<file path="config.mk">
export PLATFORM = ihp-sg13g2
export DESIGN_NAME = priority_decoder_2to4
export DESIGN_NICKNAME = d
export VERILOG_FILES = /design/src/rtl/priority_decoder_2to4.sv
export SDC_FILE = /design/constraint.sdc
export NUM_CORES = 1
export LEC_CHECK = 0
export BUFFER_PORTS_ARGS = -buffer_cell sg13g2_buf_2
export CAP_MARGIN = 20
export CORE_MARGIN = 25
export CORE_UTILIZATION = 54
export DETAILED_ROUTE_END_ITERATION = 8
export PLACE_DENSITY = 0.86
export SLEW_MARGIN = 20
export SYNTH_ARGS = -nofsm -noshare
export SYNTH_HDL_FRONTEND = slang
export SYNTH_SLANG_ARGS = --single-unit
export TNS_END_PERCENT = 100
</file>
<file path="constraint.sdc">
create_clock -name clk -period 1.56 [get_ports clk]
set_input_delay 0.078 -clock clk [delete_from_list [all_inputs] [get_ports clk]]
set_output_delay 0.078 -clock clk [all_outputs]
set_load 0.01 [all_outputs]
</file>
<file path="src/rtl/priority_decoder_2to4.sv">
// priority_decoder_2to4: FIFO-buffered registered 2-to-4 decoder for {any, code} entries
// with per-line saturating delivery counters.
module priority_decoder_2to4 #(
    parameter int FIFO_DEPTH = 2,
    parameter int CNT_W      = 8
) (
    input  logic             clk,
    input  logic             rst_n,
    input  logic             in_valid,
    output logic             in_ready,
    input  logic [1:0]       in_code,
    input  logic             in_any,
    output logic             out_valid,
    input  logic             out_ready,
    output logic [3:0]       out_onehot,
    input  logic             cnt_clr,
    input  logic [1:0]       cnt_sel,
    output logic [CNT_W-1:0] cnt_val
);
    localparam int AW = $clog2(FIFO_DEPTH);
    localparam int CW = AW + 1;
    logic [2:0]       mem [FIFO_DEPTH];
    logic [AW-1:0]    wr_ptr, rd_ptr;
    logic [CW-1:0]    count;
    logic [CNT_W-1:0] cnt [4];
    logic             full, empty, push, pop, head_any;
    logic [1:0]       head_code;
    always_comb begin
        full       = count == CW'(FIFO_DEPTH);
        empty      = count == '0;
        in_ready   = !full;
        out_valid  = !empty;
        push       = in_valid && in_ready;
        pop        = out_valid && out_ready;
        head_any   = mem[rd_ptr][2];
        head_code  = mem[rd_ptr][1:0];
        out_onehot = (!empty && head_any) ? 4'(1) << head_code : 4'b0000;
        cnt_val    = cnt[cnt_sel];
    end
    // Storage needs no reset: occupancy alone decides what is visible.
    always_ff @(posedge clk) begin
        if (push) mem[wr_ptr] <= {in_any, in_code};
    end
    always_ff @(posedge clk or negedge rst_n) begin
        if (!rst_n) begin
            wr_ptr <= '0;
            rd_ptr <= '0;
            count  <= '0;
        end else begin
            if (push) wr_ptr <= wr_ptr + AW'(1);
            if (pop) rd_ptr <= rd_ptr + AW'(1);
            if (push && !pop) count <= count + CW'(1);
            else if (pop && !push) count <= count - CW'(1);
        end
    end
    always_ff @(posedge clk or negedge rst_n) begin
        if (!rst_n) begin
            for (int i = 0; i < 4; i++) cnt[i] <= '0;
        end else if (cnt_clr) begin
            for (int i = 0; i < 4; i++) cnt[i] <= '0;
        end else if (pop && head_any && cnt[head_code] != {CNT_W{1'b1}}) begin
            cnt[head_code] <= cnt[head_code] + CNT_W'(1);
        end
    end
endmodule

</file>
Word-level counts from Yosys, hierarchy flattened --
Memories as Yosys holds them, arrays and structs flattened. Cells that the tools add are included.
Word-level totals: bits in registers 36, bits in writable memories 6, logic and storage cells 52, input port bits 10, memories kept 1, output and inout port bits 14
Cells by class: eq/ne operators 2, magnitude comparators 3, add/sub/neg operators 5, mux-type cells 16, bitwise gates (word level) 2, shifts and indexed selects 1, reduce and logical (&&, ||, !) cells 15
Memory list:
- mem | words 2, width 3, read ports 1, clocked after Yosys merged registers in 0, write ports 1, line 22 | logic [2:0] mem [FIFO_DEPTH];
Operator list (number):
- 2-to-1 mux 32 bit | 2
- 2-to-1 mux 8 bit | 5
- binary-select mux 8 bit (select 2 bit) | 2
- bitwise mux 32 bit | 1
- demux 8 bit (select 2 bit) | 1
- adder 8 x 1 -> 8 bit (second input constant) | 1
- logical AND 1 bit | 8
- != test 8 bit (second input constant) | 1
- >= comparator 3 bit (second input constant) | 2
- inverter 2 -> 3 bit | 2
- zero test 1 bit | 4
- 2-to-1 mux 2 bit | 2
- 2-to-1 mux 4 bit | 1
- nonzero test 2 bit | 2
- left shift 1 x 2 -> 4 bit (first input constant) | 1
- less-than comparator 3 x 1 -> 1 bit (second input constant) | 1
- adder 1 bit (second input constant) | 2
- adder 2 x 1 -> 2 bit (second input constant) | 1
- equality test 2 bit (second input constant) | 1
- zero test 2 bit | 1
- 2-to-1 mux 1 bit | 2
- subtractor 2 x 1 -> 2 bit (second input constant) | 1

Depth between registers and ports, before layout --
Gate-level depths: netlist of run 1. An unclocked memory read counts as a cell.
depth in word-level cells 9, mapped depth 10, depth with buffers taken out 6

Least setup slack after synthesis of run 1 --
OpenSTA, ideal clock, no wires.
path type register -> register, start register rd_ptr, end register cnt[13] (netlist bit), stages on the path, launching flop included 11, setup time 0.128 ns, period minus slack after synthesis 1.520 ns, buffers on the path 4, arrival 1.392 ns, path slack 0.040 ns, data required time 1.432 ns, cells stage by stage dfrbpq_1 > mux2_2 > buf_8 > buf_16 > mux4_1 > and4_2 > buf_8 > a21oi_2 > buf_8 > o21ai_1 > a21oi_1
On the way: word-level cells in the longest chain between the ends 9, elaborated cells between the ends (all ways) 18, those cells by class add/sub: 1; order compare: 2; eq/ne: 1; mux: 8; bitwise: 1; reduce/logical: 4; memory: 1
Ends and longest elaborated chain:
- start: declaration | line 23 | logic [AW-1:0] wr_ptr, rd_ptr;
- start signal: assignment | line 51 | if (pop) rd_ptr <= rd_ptr + AW'(1);
- memory read (2 x 3 bit) (*)
- inverter 2 -> 3 bit (not written as such) | line 61, 62
- binary-select mux 8 bit (select 2 bit), or another cell as far along | line 61, 62
- 2-to-1 mux 8 bit (not written as such) / logical AND 1 bit (equally long branches) | line 61, 62
- 2-to-1 mux 8 bit, on equally long branches | line 61, 62
- adder 8 x 1 -> 8 bit / demux 8 bit (select 2 bit) (equally long branches) | line 62 | cnt[head_code] <= cnt[head_code] + CNT_W'(1);
- bitwise mux 32 bit | line 62
- 2-to-1 mux 32 bit | line 61 | end else if (pop && head_any && cnt[head_code] != {CNT_W{1'b1}}) begin
- 2-to-1 mux 32 bit | line 59 | end else if (cnt_clr) begin
- end signal: indexed assignment | line 62
- end: declaration | line 25 | logic [CNT_W-1:0] cnt [4];
Mark *: on every way between the ends. The rest lies on a longest branch, timed or not. The select of a mux whose other input is x is not followed. A chain may end at the register's enable or synchronous reset.

Final worst setup path of run 1 --
start register rd_ptr, end register cnt[23] (netlist bit)
The elaborated chain is that of the path after synthesis.

==> results of run 1 <==
-- layout by cell type (no fill, tap or decap) --
| cell | Yosys | final |
|---|---|---|
| xor2_1 | 5 | 5 |
| mux2_1 | 6 | 6 |
| buf_2 | 1 | 30 |
| nand2b_1 | 8 | 8 |
| a21oi_2 | 4 | 4 |
| xnor2_1 | 4 | 4 |
| o21ai_1 | 14 | 14 |
| buf_1 | 4 | 21 |
| nor2b_1 | 10 | 10 |
| or2_1 | 1 | 1 |
| mux2_2 | 3 | 3 |
| a21oi_1 | 22 | 22 |
| nor2_2 | 10 | 10 |
| nand2_1 | 13 | 13 |
| and2_1 | 5 | 5 |
| mux4_1 | 16 | 16 |
| and4_2 | 1 | 2 |
| nand4_1 | 5 | 5 |
| tiehi | 1 | 6 |
| nor2_1 | 4 | 4 |
| nor3_2 | 13 | 13 |
| nand3_1 | 4 | 4 |
| buf_4 | 1 | 14 |
| dfrbpq_2 | 0 | 1 |
| buf_8 | 9 | 1 |
| inv_2 | 0 | 1 |
| nor3_1 | 5 | 5 |
| inv_1 | 5 | 10 |
| dfrbpq_1 | 42 | 41 |
-- synthesized netlist by cell type, drive strengths merged --
cell type   n
a21oi      26
and2        5
and4        2
buf        16
dfrbpq     42
inv         5
mux2        9
mux4       16
nand2      13
nand2b      8
nand3       4
nand4       5
nor2       14
nor2b      10
nor3       18
o21ai      14
or2         1
tiehi       1
xnor2       4
xor2        5
-- worst max-delay path by stage --
stage,startpoint,to,slack [ps],cells after the start
after floorplan,rd_ptr,cnt[13],40,10
after global placement,rd_ptr,cnt[28],0.3,8
after detailed placement,rd_ptr,cnt[28],-60,8
after CTS,rd_ptr,cnt[26],-7,8
after global routing,rd_ptr,cnt[23],-50,7
final,rd_ptr,cnt[23],30,7
-- sequential cells by signal (all words and copies together), names as in the netlist --
name    count
rd_ptr      1
count       2
wr_ptr      1
mem         6
cnt        32
-- per-layer routing --
layer | vias up | global-route usage | wire length [um]
Metal1 | 942 | - | -
Metal2 | 866 | 0.1522 | 4185
Metal3 | 66 | 0.08137 | 3190
Metal4 | 3 | 0.0007003 | 407
Metal5 | - | 0 | 46
-- area by class of cell --
type                       instances  area [um2]
tie                                6       43.55
clock inverter                     6       32.66
fill                             387        2947
clock buffer                       9       130.6
multi-input combinational        154        2125
inverter                           5       29.03
sequential                        42        2059
timing repair buffer              57       520.7
-- cells by family (layout without fill, tap and decap cells) --
group                  after synthesis  in the layout
AND/OR/NAND/NOR                     80             80
AO/OA/AOI/OAI                       40             40
other                                1              6
XOR/XNOR                             9              9
buffers and inverters               21             77
flip-flops                          42             42
multiplexers                        25             25
-- power groups by stage --
stage / sequential (mW) / combinational [mW] / clock, mW
floorplan: 1.87 / 1.18 / 0
global placement: 1.90 / 1.23 / 0
detailed placement: 1.92 / 1.25 / 0
CTS: 1.90 / 1.31 / 0.483
global route: 1.92 / 1.42 / 0.524
finish: 1.90 / 1.33 / 0.469
-- through the flow --
stage	cell area [um2]	TNS, ps	setup WS, ps
global route	4941	-733.9	-51.20
detailed placement	4703	-506.0	-58.35
finish	4941	0	33.38
floorplan	4561	0	40.01
global placement	4703	0	0.3005
CTS	4908	-10.96	-6.822
-- repair_timing --
action	in CTS	in global routing
gates resized for setup	2	7
pin swaps	3	6
endpoints found under the setup margin	29	32
gates cloned	0	0
setup buffers	3	1
==> results.json, run 1 <==
{
  "status": "finished clean",
  "fp.dieW_um": 141.5,
  "clock-root-buffer": "buf_4",
  "syn_to_final_growth_pct": 9.182,
  "drt_iter0_markers": 98,
  "drive_above_1_share": 0.2832,
  "ant_nets": 0,
  "slowest_stage": "and4_2",
  "endpoint_kind": "register",
  "yosysTopAreaCellShare": 0.4547,
  "h-tree-depth": 3,
  "arrival_ps": 1620,
  "top_level_ports": 24,
  "cts_buffers": 9,
  "drc": 0,
  "hp-class": "in2reg",
  "hold_start": "cnt_clr",
  "p_clk_frac": 0.127,
  "crit_family": "multiplexers",
  "finalCritPeriodShare": 0.9786,
  "drt-wirelength-per-cell_um": 28.06,
  "crit_buf_inv": 1,
  "setup_viol": 0,
  "p_sw_frac": 0.2482,
  "start_kind": "register",
  "placed_cells": 260,
  "first_pass_iters": 4,
  "ys_seq_area_frac": 0.4547,
  "synthTopCellsByArea": "dfrbpq_1 45%, mux4_1 13%, buf_8 4.7%",
  "dp_hpwl_um": 5984,
  "skew_ps": 5.595,
  "min_path_cells": 2,
  "hold_path_end": "cnt[2]",
  "track_usage": 0.05643,
  "crit_fanout": 8,
  "rsz0062_at_grt": "true",
  "power.internal_mw": 2.779,
  "cp_data_required_time_ps": 1660,
  "reg2reg_slack_ps": 30,
  "clkLatencyLatePin_ps": 230,
  "hold_violations": 0,
  "start_util": 0.5737,
  "slowest_delay_ps": 280,
  "power_density_nw_per_um2": 748.1,
  "globalplace.congestion": 0.4688,
  "power_mw": 3.696,
  "grt_max_degree": 9,
  "fin_cells": 279,
  "synth-simple-area-share": 0.1832,
  "setup.worst_path.class": "reg2reg",
  "synthXorXnorAreaFrac": 0.02887,
  "drv_slew": 0,
  "antenna_found_initial": 0,
  "cp_cell_sequence": "mux2_2 > buf_8 > mux4_1 > and4_2 > nand4_1 > xor2_1 > a21oi_1",
  "combinationalPowerShare": 0.359,
  "drv_fanout": 0,
  "whs_ps": 41.12,
  "io_buffers": 23,
  "synth_cells": 218,
  "r2r-end": "cnt[23]",
  "seqPwrFrac": 0.514,
  "post-route-min-period_ps": 1527,
  "vdd.ir_drop.worst_mv": 3.450,
  "vias": 1877,
  "vias_per_cell": 6.728,
  "antennaDiodeCount": 0,
  "p_leak_nw": 212.1,
  "clk_path_buf_depth": 2,
  "grt_pass1_vias": 1893,
  "nNetsFinal": 285,
  "fp.dieArea_um2": 20030,
  "wl_um": 7829,
  "r2r-start": "rd_ptr",
  "synth_seq_cells": 42,
  "coreArea_um2": 7887,
  "post-route-util": 0.6264,
  "synthesis.area_um2": 4525,
  "synth_compound_area_frac": 0.08500,
  "tightest_slew_ps": 234.3,
  "path_clk_slew_ps": 40,
  "syn_area_per_cell_um2": 20.76,
  "max_freq_mhz": 655.0,
  "num_rows": 23,
  "p_switching_mw": 0.9174,
  "synth_comb_area_leader": "simple AND/OR/NAND/NOR gates",
  "worstRegToRegCells": 7,
  "synth_top_cell_by_area": "dfrbpq_1",
  "ys_types": 29,
  "chipHeight_um": 141.5,
  "taps": 0,
  "cts.sinks": 42,
  "maxCapViolations": 0,
  "grt_pass1_wl_um": 12390,
  "grt.overflow.total": 0,
  "cts_hold_buf": 0,
  "ys_warn_count": 1,
  "max_slew_margin": 0.9065,
  "cts_tree": "done",
  "synthMuxAreaShare": 0.1720
}
Note: power is estimated with default switching activity, not from simulation.
==> inputs of run 2 (changes only) <==
CORE_UTILIZATION = 55   (was 54)
CTS_BUF_LIST = sg13g2_buf_8   (was default)
PLACE_DENSITY = 0.87   (was 0.86)
SKIP_CTS_REPAIR_TIMING = 1   (was default)
==> results.json, run 2 (synthesized netlist as in run 1, its figures left out) <==
{
  "regMostFlops": "cnt",
  "path_clk_slew_ps": 30,
  "reg2reg_slack_ps": 30,
  "max_freq_mhz": 654.8,
  "cts_tree": "done",
  "r2r-end": "cnt[21]",
  "cp_cell_sequence": "mux2_2 > buf_8 > mux4_1 > and4_2 > a21oi_2 > buf_1 > buf_1 > o21ai_1 > a21oi_1",
  "drv_fanout": 0,
  "vdd.ir_drop.worst_mv": 6.733,
  "hold_violations": 0,
  "drv_slew": 0,
  "cp_data_required_time_ps": 1610,
  "globalplace.congestion": 0.5024,
  "p_leak_nw": 203.2,
  "post-route-util": 0.6517,
  "largest_reg_flops": 32,
  "slowest_stage": "and4_2",
  "drive_above_1_share": 0.2737,
  "grt_pass1_vias": 1819,
  "track_usage": 0.05475,
  "antennaDiodeCount": 0,
  "start_kind": "register",
  "grt.overflow.total": 0,
  "rsz0062_at_grt": "true",
  "grt_max_degree": 9,
  "cts_buffers": 9,
  "io_buffers": 23,
  "chipHeight_um": 140.7,
  "dp_hpwl_um": 5742,
  "slowest_delay_ps": 240,
  "antenna_found_initial": 0,
  "ant_nets": 0,
  "fp.dieArea_um2": 19800,
  "grt_pass1_wl_um": 11890,
  "clkLatencyLatePin_ps": 170,
  "drt_iter0_markers": 122,
  "clock-root-buffer": "buf_8",
  "clk_path_buf_depth": 2,
  "coreArea_um2": 7845,
  "fp.dieW_um": 140.7,
  "status": "finished clean",
  "top_level_ports": 24,
  "tightest_slew_ps": 227.2,
  "endpoint_kind": "register",
  "post-route-min-period_ps": 1527,
  "path_common_cell": "buf_1",
  "worstRegToRegCells": 9,
  "place_ws_ps": -7.646,
  "syn_to_final_growth_pct": 12.99,
  "placed_cells": 260,
  "grtUsagemetal4": 0,
  "first_pass_iters": 4,
  "final_cell_mix": "41 x dfrbpq_1, 27 x buf_1, 26 x buf_2",
  "reg.largest.list": "cnt (32), mem (6), count (2)",
  "h-tree-depth": 3,
  "min_path_cells": 2,
  "drt-wirelength-per-cell_um": 26.84,
  "vias_per_cell": 6.460,
  "num_rows": 23,
  "setup.worst_path.class": "reg2reg",
  "startpoint": "rd_ptr",
  "start_util": 0.5768,
  "r2r-start": "rd_ptr",
  "skew_ps": 1.716,
  "crit_fanout": 6,
  "placed_area_um2": 4743,
  "cts.sinks": 42,
  "finalInstanceArea_um2": 5113,
  "fin_cells": 285,
  "grt_most_used_layer": "Metal2",
  "taps": 0,
  "hp-class": "in2reg",
  "nNetsFinal": 291,
  "maxCapViolations": 0,
  "max_slew_margin": 0.9094,
  "arrival_ps": 1570,
  "setup_slack_ps": 32.78,
  "power_density_nw_per_um2": 781.0,
  "use_metal3": 0.08297,
  "power_mw": 3.993,
  "cp-endpoint": "cnt[21]",
  "final_common_cell": "dfrbpq_1",
  "vias": 1841,
  "setup_viol": 0,
  "use_metal2": 0.1431,
  "drc": 0,
  "wl_um": 7648,
  "finalCritPeriodShare": 0.9790
}
## run 2: cell count changes in the layout (fill, tap and decap cells not counted), sizes merged
| cell | before | now |
|---|---|---|
| buf | 66 | 72 |
## run 2: how the worst min path moves through the flow
stage | start | end
6_report | in_code[0] | mem[1][0]
5_1_grt | in_any | mem[1][2]
4_1_cts | in_code[0] | mem[1][0]
3_5_place_dp | in_any | mem[0][2]
3_3_place_gp | in_code[0] | mem[1][0]
2_1_floorplan | rst_n | cnt[0]
## run 2: power by group
group | switching (mW) | internal [mW] | total (mW)
Sequential | 0.117 | 1.78 | 1.90
Clock | 0.283 | 0.435 | 0.718
Combinational | 0.557 | 0.816 | 1.37
## run 2: critical path: cells and delay by family, from the launching register on
kind	cells	cell delay (ps)
flops	1	200
buf+inv	3	280
simple gates	1	240
mux	2	450
compound gates	3	230
## run 2: through the flow
step           TNS [ps]  hold slack [ps]
2_1_floorplan         0            175.0
3_3_place_gp          0            279.8
3_5_place_dp     -9.095            280.0
4_1_cts          -7.473            93.55
5_1_grt          -427.6            93.78
6_report              0            104.2
## run 2: routing by layer
metal / share of wire / vias to the layer above / wire length [um]
Metal5: 0 / - / 0
Metal4: 0.020 / 0 / 152
Metal3: 0.44 / 32 / 3376
Metal2: 0.54 / 858 / 4119
Metal1: - / 951 / -
## run 2: area by class of cell
class	instances	area, um2
flip-flops and latches	42	2059
multi-input cells	154	2125
clock buffers	9	212.3
clock inverters	6	32.66
inverters	5	27.22
tie cells	6	43.55
fillers	377	2732
repair buffers	63	613.3
==> inputs of run 3 (changes only) <==
CORE_MARGIN = default   (was 25)
CTS_CLUSTER_DIAMETER = 50   (was default)
==> results.json, run 3 (synthesized netlist as in run 1, its figures left out) <==
{
  "track_usage": 0.06910,
  "path_clk_slew_ps": 30,
  "clkLatencyLatePin_ps": 180,
  "start_kind": "register",
  "min_path_cells": 2,
  "drt-wirelength-per-cell_um": 29.08,
  "power_density_nw_per_um2": 780.4,
  "taps": 0,
  "h-tree-depth": 3,
  "top_level_ports": 24,
  "grt_max_degree": 9,
  "globalplace.congestion": 0.4550,
  "p_sw_frac": 0.2469,
  "vias_per_cell": 6.643,
  "setup_slack_ps": -98.99,
  "num_rows": 23,
  "metal3_length_um": 3364,
  "final_cell_mix": "41 x dfrbpq_1, 27 x buf_2, 27 x buf_1",
  "drt_iter0_markers": 112,
  "first_pass_iters": 4,
  "max_freq_mhz": 602.8,
  "place_ws_ps": -22.51,
  "largest_reg_flops": 32,
  "clock-root-buffer": "buf_8",
  "antennaDiodeCount": 0,
  "vdd.ir_drop.worst_mv": 5.749,
  "reg.largest.list": "cnt (32), mem (6), count (2)",
  "maxCapViolations": 0,
  "combinationalPowerShare": 0.348,
  "status": "finished, violations left",
  "grt.overflow.total": 0,
  "max_slew_margin": 0.9093,
  "power.internal_mw": 3.038,
  "hold_path_end": "count[1]",
  "setup.worst_path.class": "reg2reg",
  "worstRegToRegCells": 9,
  "endpoint_kind": "register",
  "final_common_cell": "dfrbpq_1",
  "p_clk_frac": 0.180,
  "power_mw": 4.034,
  "metal2_length_um": 4718,
  "setup_viol": 22,
  "rsz0062_at_grt": "true",
  "violations": "negative setup slack",
  "fp.dieW_um": 125.7,
  "cts_buffers": 9,
  "coreArea_um2": 7845,
  "wl_um": 8316,
  "regMostFlops": "cnt",
  "seqPwrFrac": 0.472,
  "cp_data_required_time_ps": 1600,
  "dr.max_layer_used": "Metal4",
  "arrival_ps": 1700,
  "grt_pass1_wl_um": 11900,
  "p_switching_mw": 0.9962,
  "grt_pass1_vias": 1868,
  "ant_nets": 0,
  "dp_hpwl_um": 5680,
  "cts_tree": "done",
  "r2r-start": "rd_ptr",
  "drc": 0,
  "finalCritPeriodShare": 1.063,
  "post-route-min-period_ps": 1659,
  "p_leak_nw": 206.1,
  "fp.dieArea_um2": 15800,
  "io_buffers": 23,
  "vias": 1900,
  "cts.sinks": 42,
  "syn_to_final_growth_pct": 14.23,
  "clk_path_buf_depth": 2,
  "r2r-end": "cnt[31]",
  "reg2reg_slack_ps": -100,
  "hold_start": "out_ready",
  "drv_fanout": 0,
  "chipHeight_um": 125.7,
  "drv_slew": 0,
  "crit_fanout": 7,
  "hold_violations": 0,
  "tightest_slew_ps": 227.3,
  "drive_above_1_share": 0.2832,
  "hp-class": "in2reg",
  "antenna_found_initial": 0,
  "routed-wl-metal4_um": 233,
  "skew_ps": 5.196,
  "nNetsFinal": 292,
  "whs_ps": 82.95,
  "start_util": 0.5768
}
==> run 3: worst max path at each step <==
stage	cells past startpoint	end	slack, ps	from
floorplan	10	cnt[13]	40	rd_ptr
global placement	7	cnt[2]	40	rd_ptr
detailed placement	6	cnt[7]	-20	rd_ptr
CTS	8	cnt[2]	-50	rd_ptr
global route	10	cnt[5]	-150	rd_ptr
finish	9	cnt[31]	-100	rd_ptr
==> run 3: power by group through the flow <==
stage          Clock, mW  Combinational [mW]  Sequential [mW]
2_1_floorplan          0                1.18             1.87
3_3_place_gp           0                1.24             1.91
3_5_place_dp           0                1.27             1.91
4_1_cts            0.738                1.28             1.90
5_1_grt            0.784                1.49             1.92
6_report           0.727                1.40             1.90
==> run 3: cell type report <==
type                       count  area [um2]
inverter                       5       27.22
clock inverter                 6       32.66
tie                            6       43.55
sequential                    42        2059
multi-input combinational    154        2136
timing repair buffer          64       658.6
clock buffer                   9       212.3
fill                         350        2676
==> run 3: critical path, stage by stage (launching register included) <==
cell and delay, ps:
dfrbpq_2 200, mux2_2 220, buf_4 100, mux4_1 210, and4_2 250, buf_2 110, a21oi_2 100, buf_2 140
o21ai_1 130, a21oi_1 50
==> run 3: stage by stage <==
step	std cells	cell area, um2	utilization	setup TNS [ps]
final	286	5169	0.6589	-631.0
after global routing	286	5169	0.6589	-2483
after CTS	275	4950	0.6309	-680.0
after detailed placement	260	4705	0.5997	-208.9
after global placement	260	4705	0.5997	0
after floorplan	223	4561	-	0
==> run 3: layer usage <==
| layer | track usage | vias to the layer above |
|---|---|---|
| Metal5 | 0 | - |
| Metal3 | 0.1067 | 46 |
| Metal2 | 0.1787 | 899 |
| Metal1 | - | 955 |
| Metal4 | 0 | 0 |
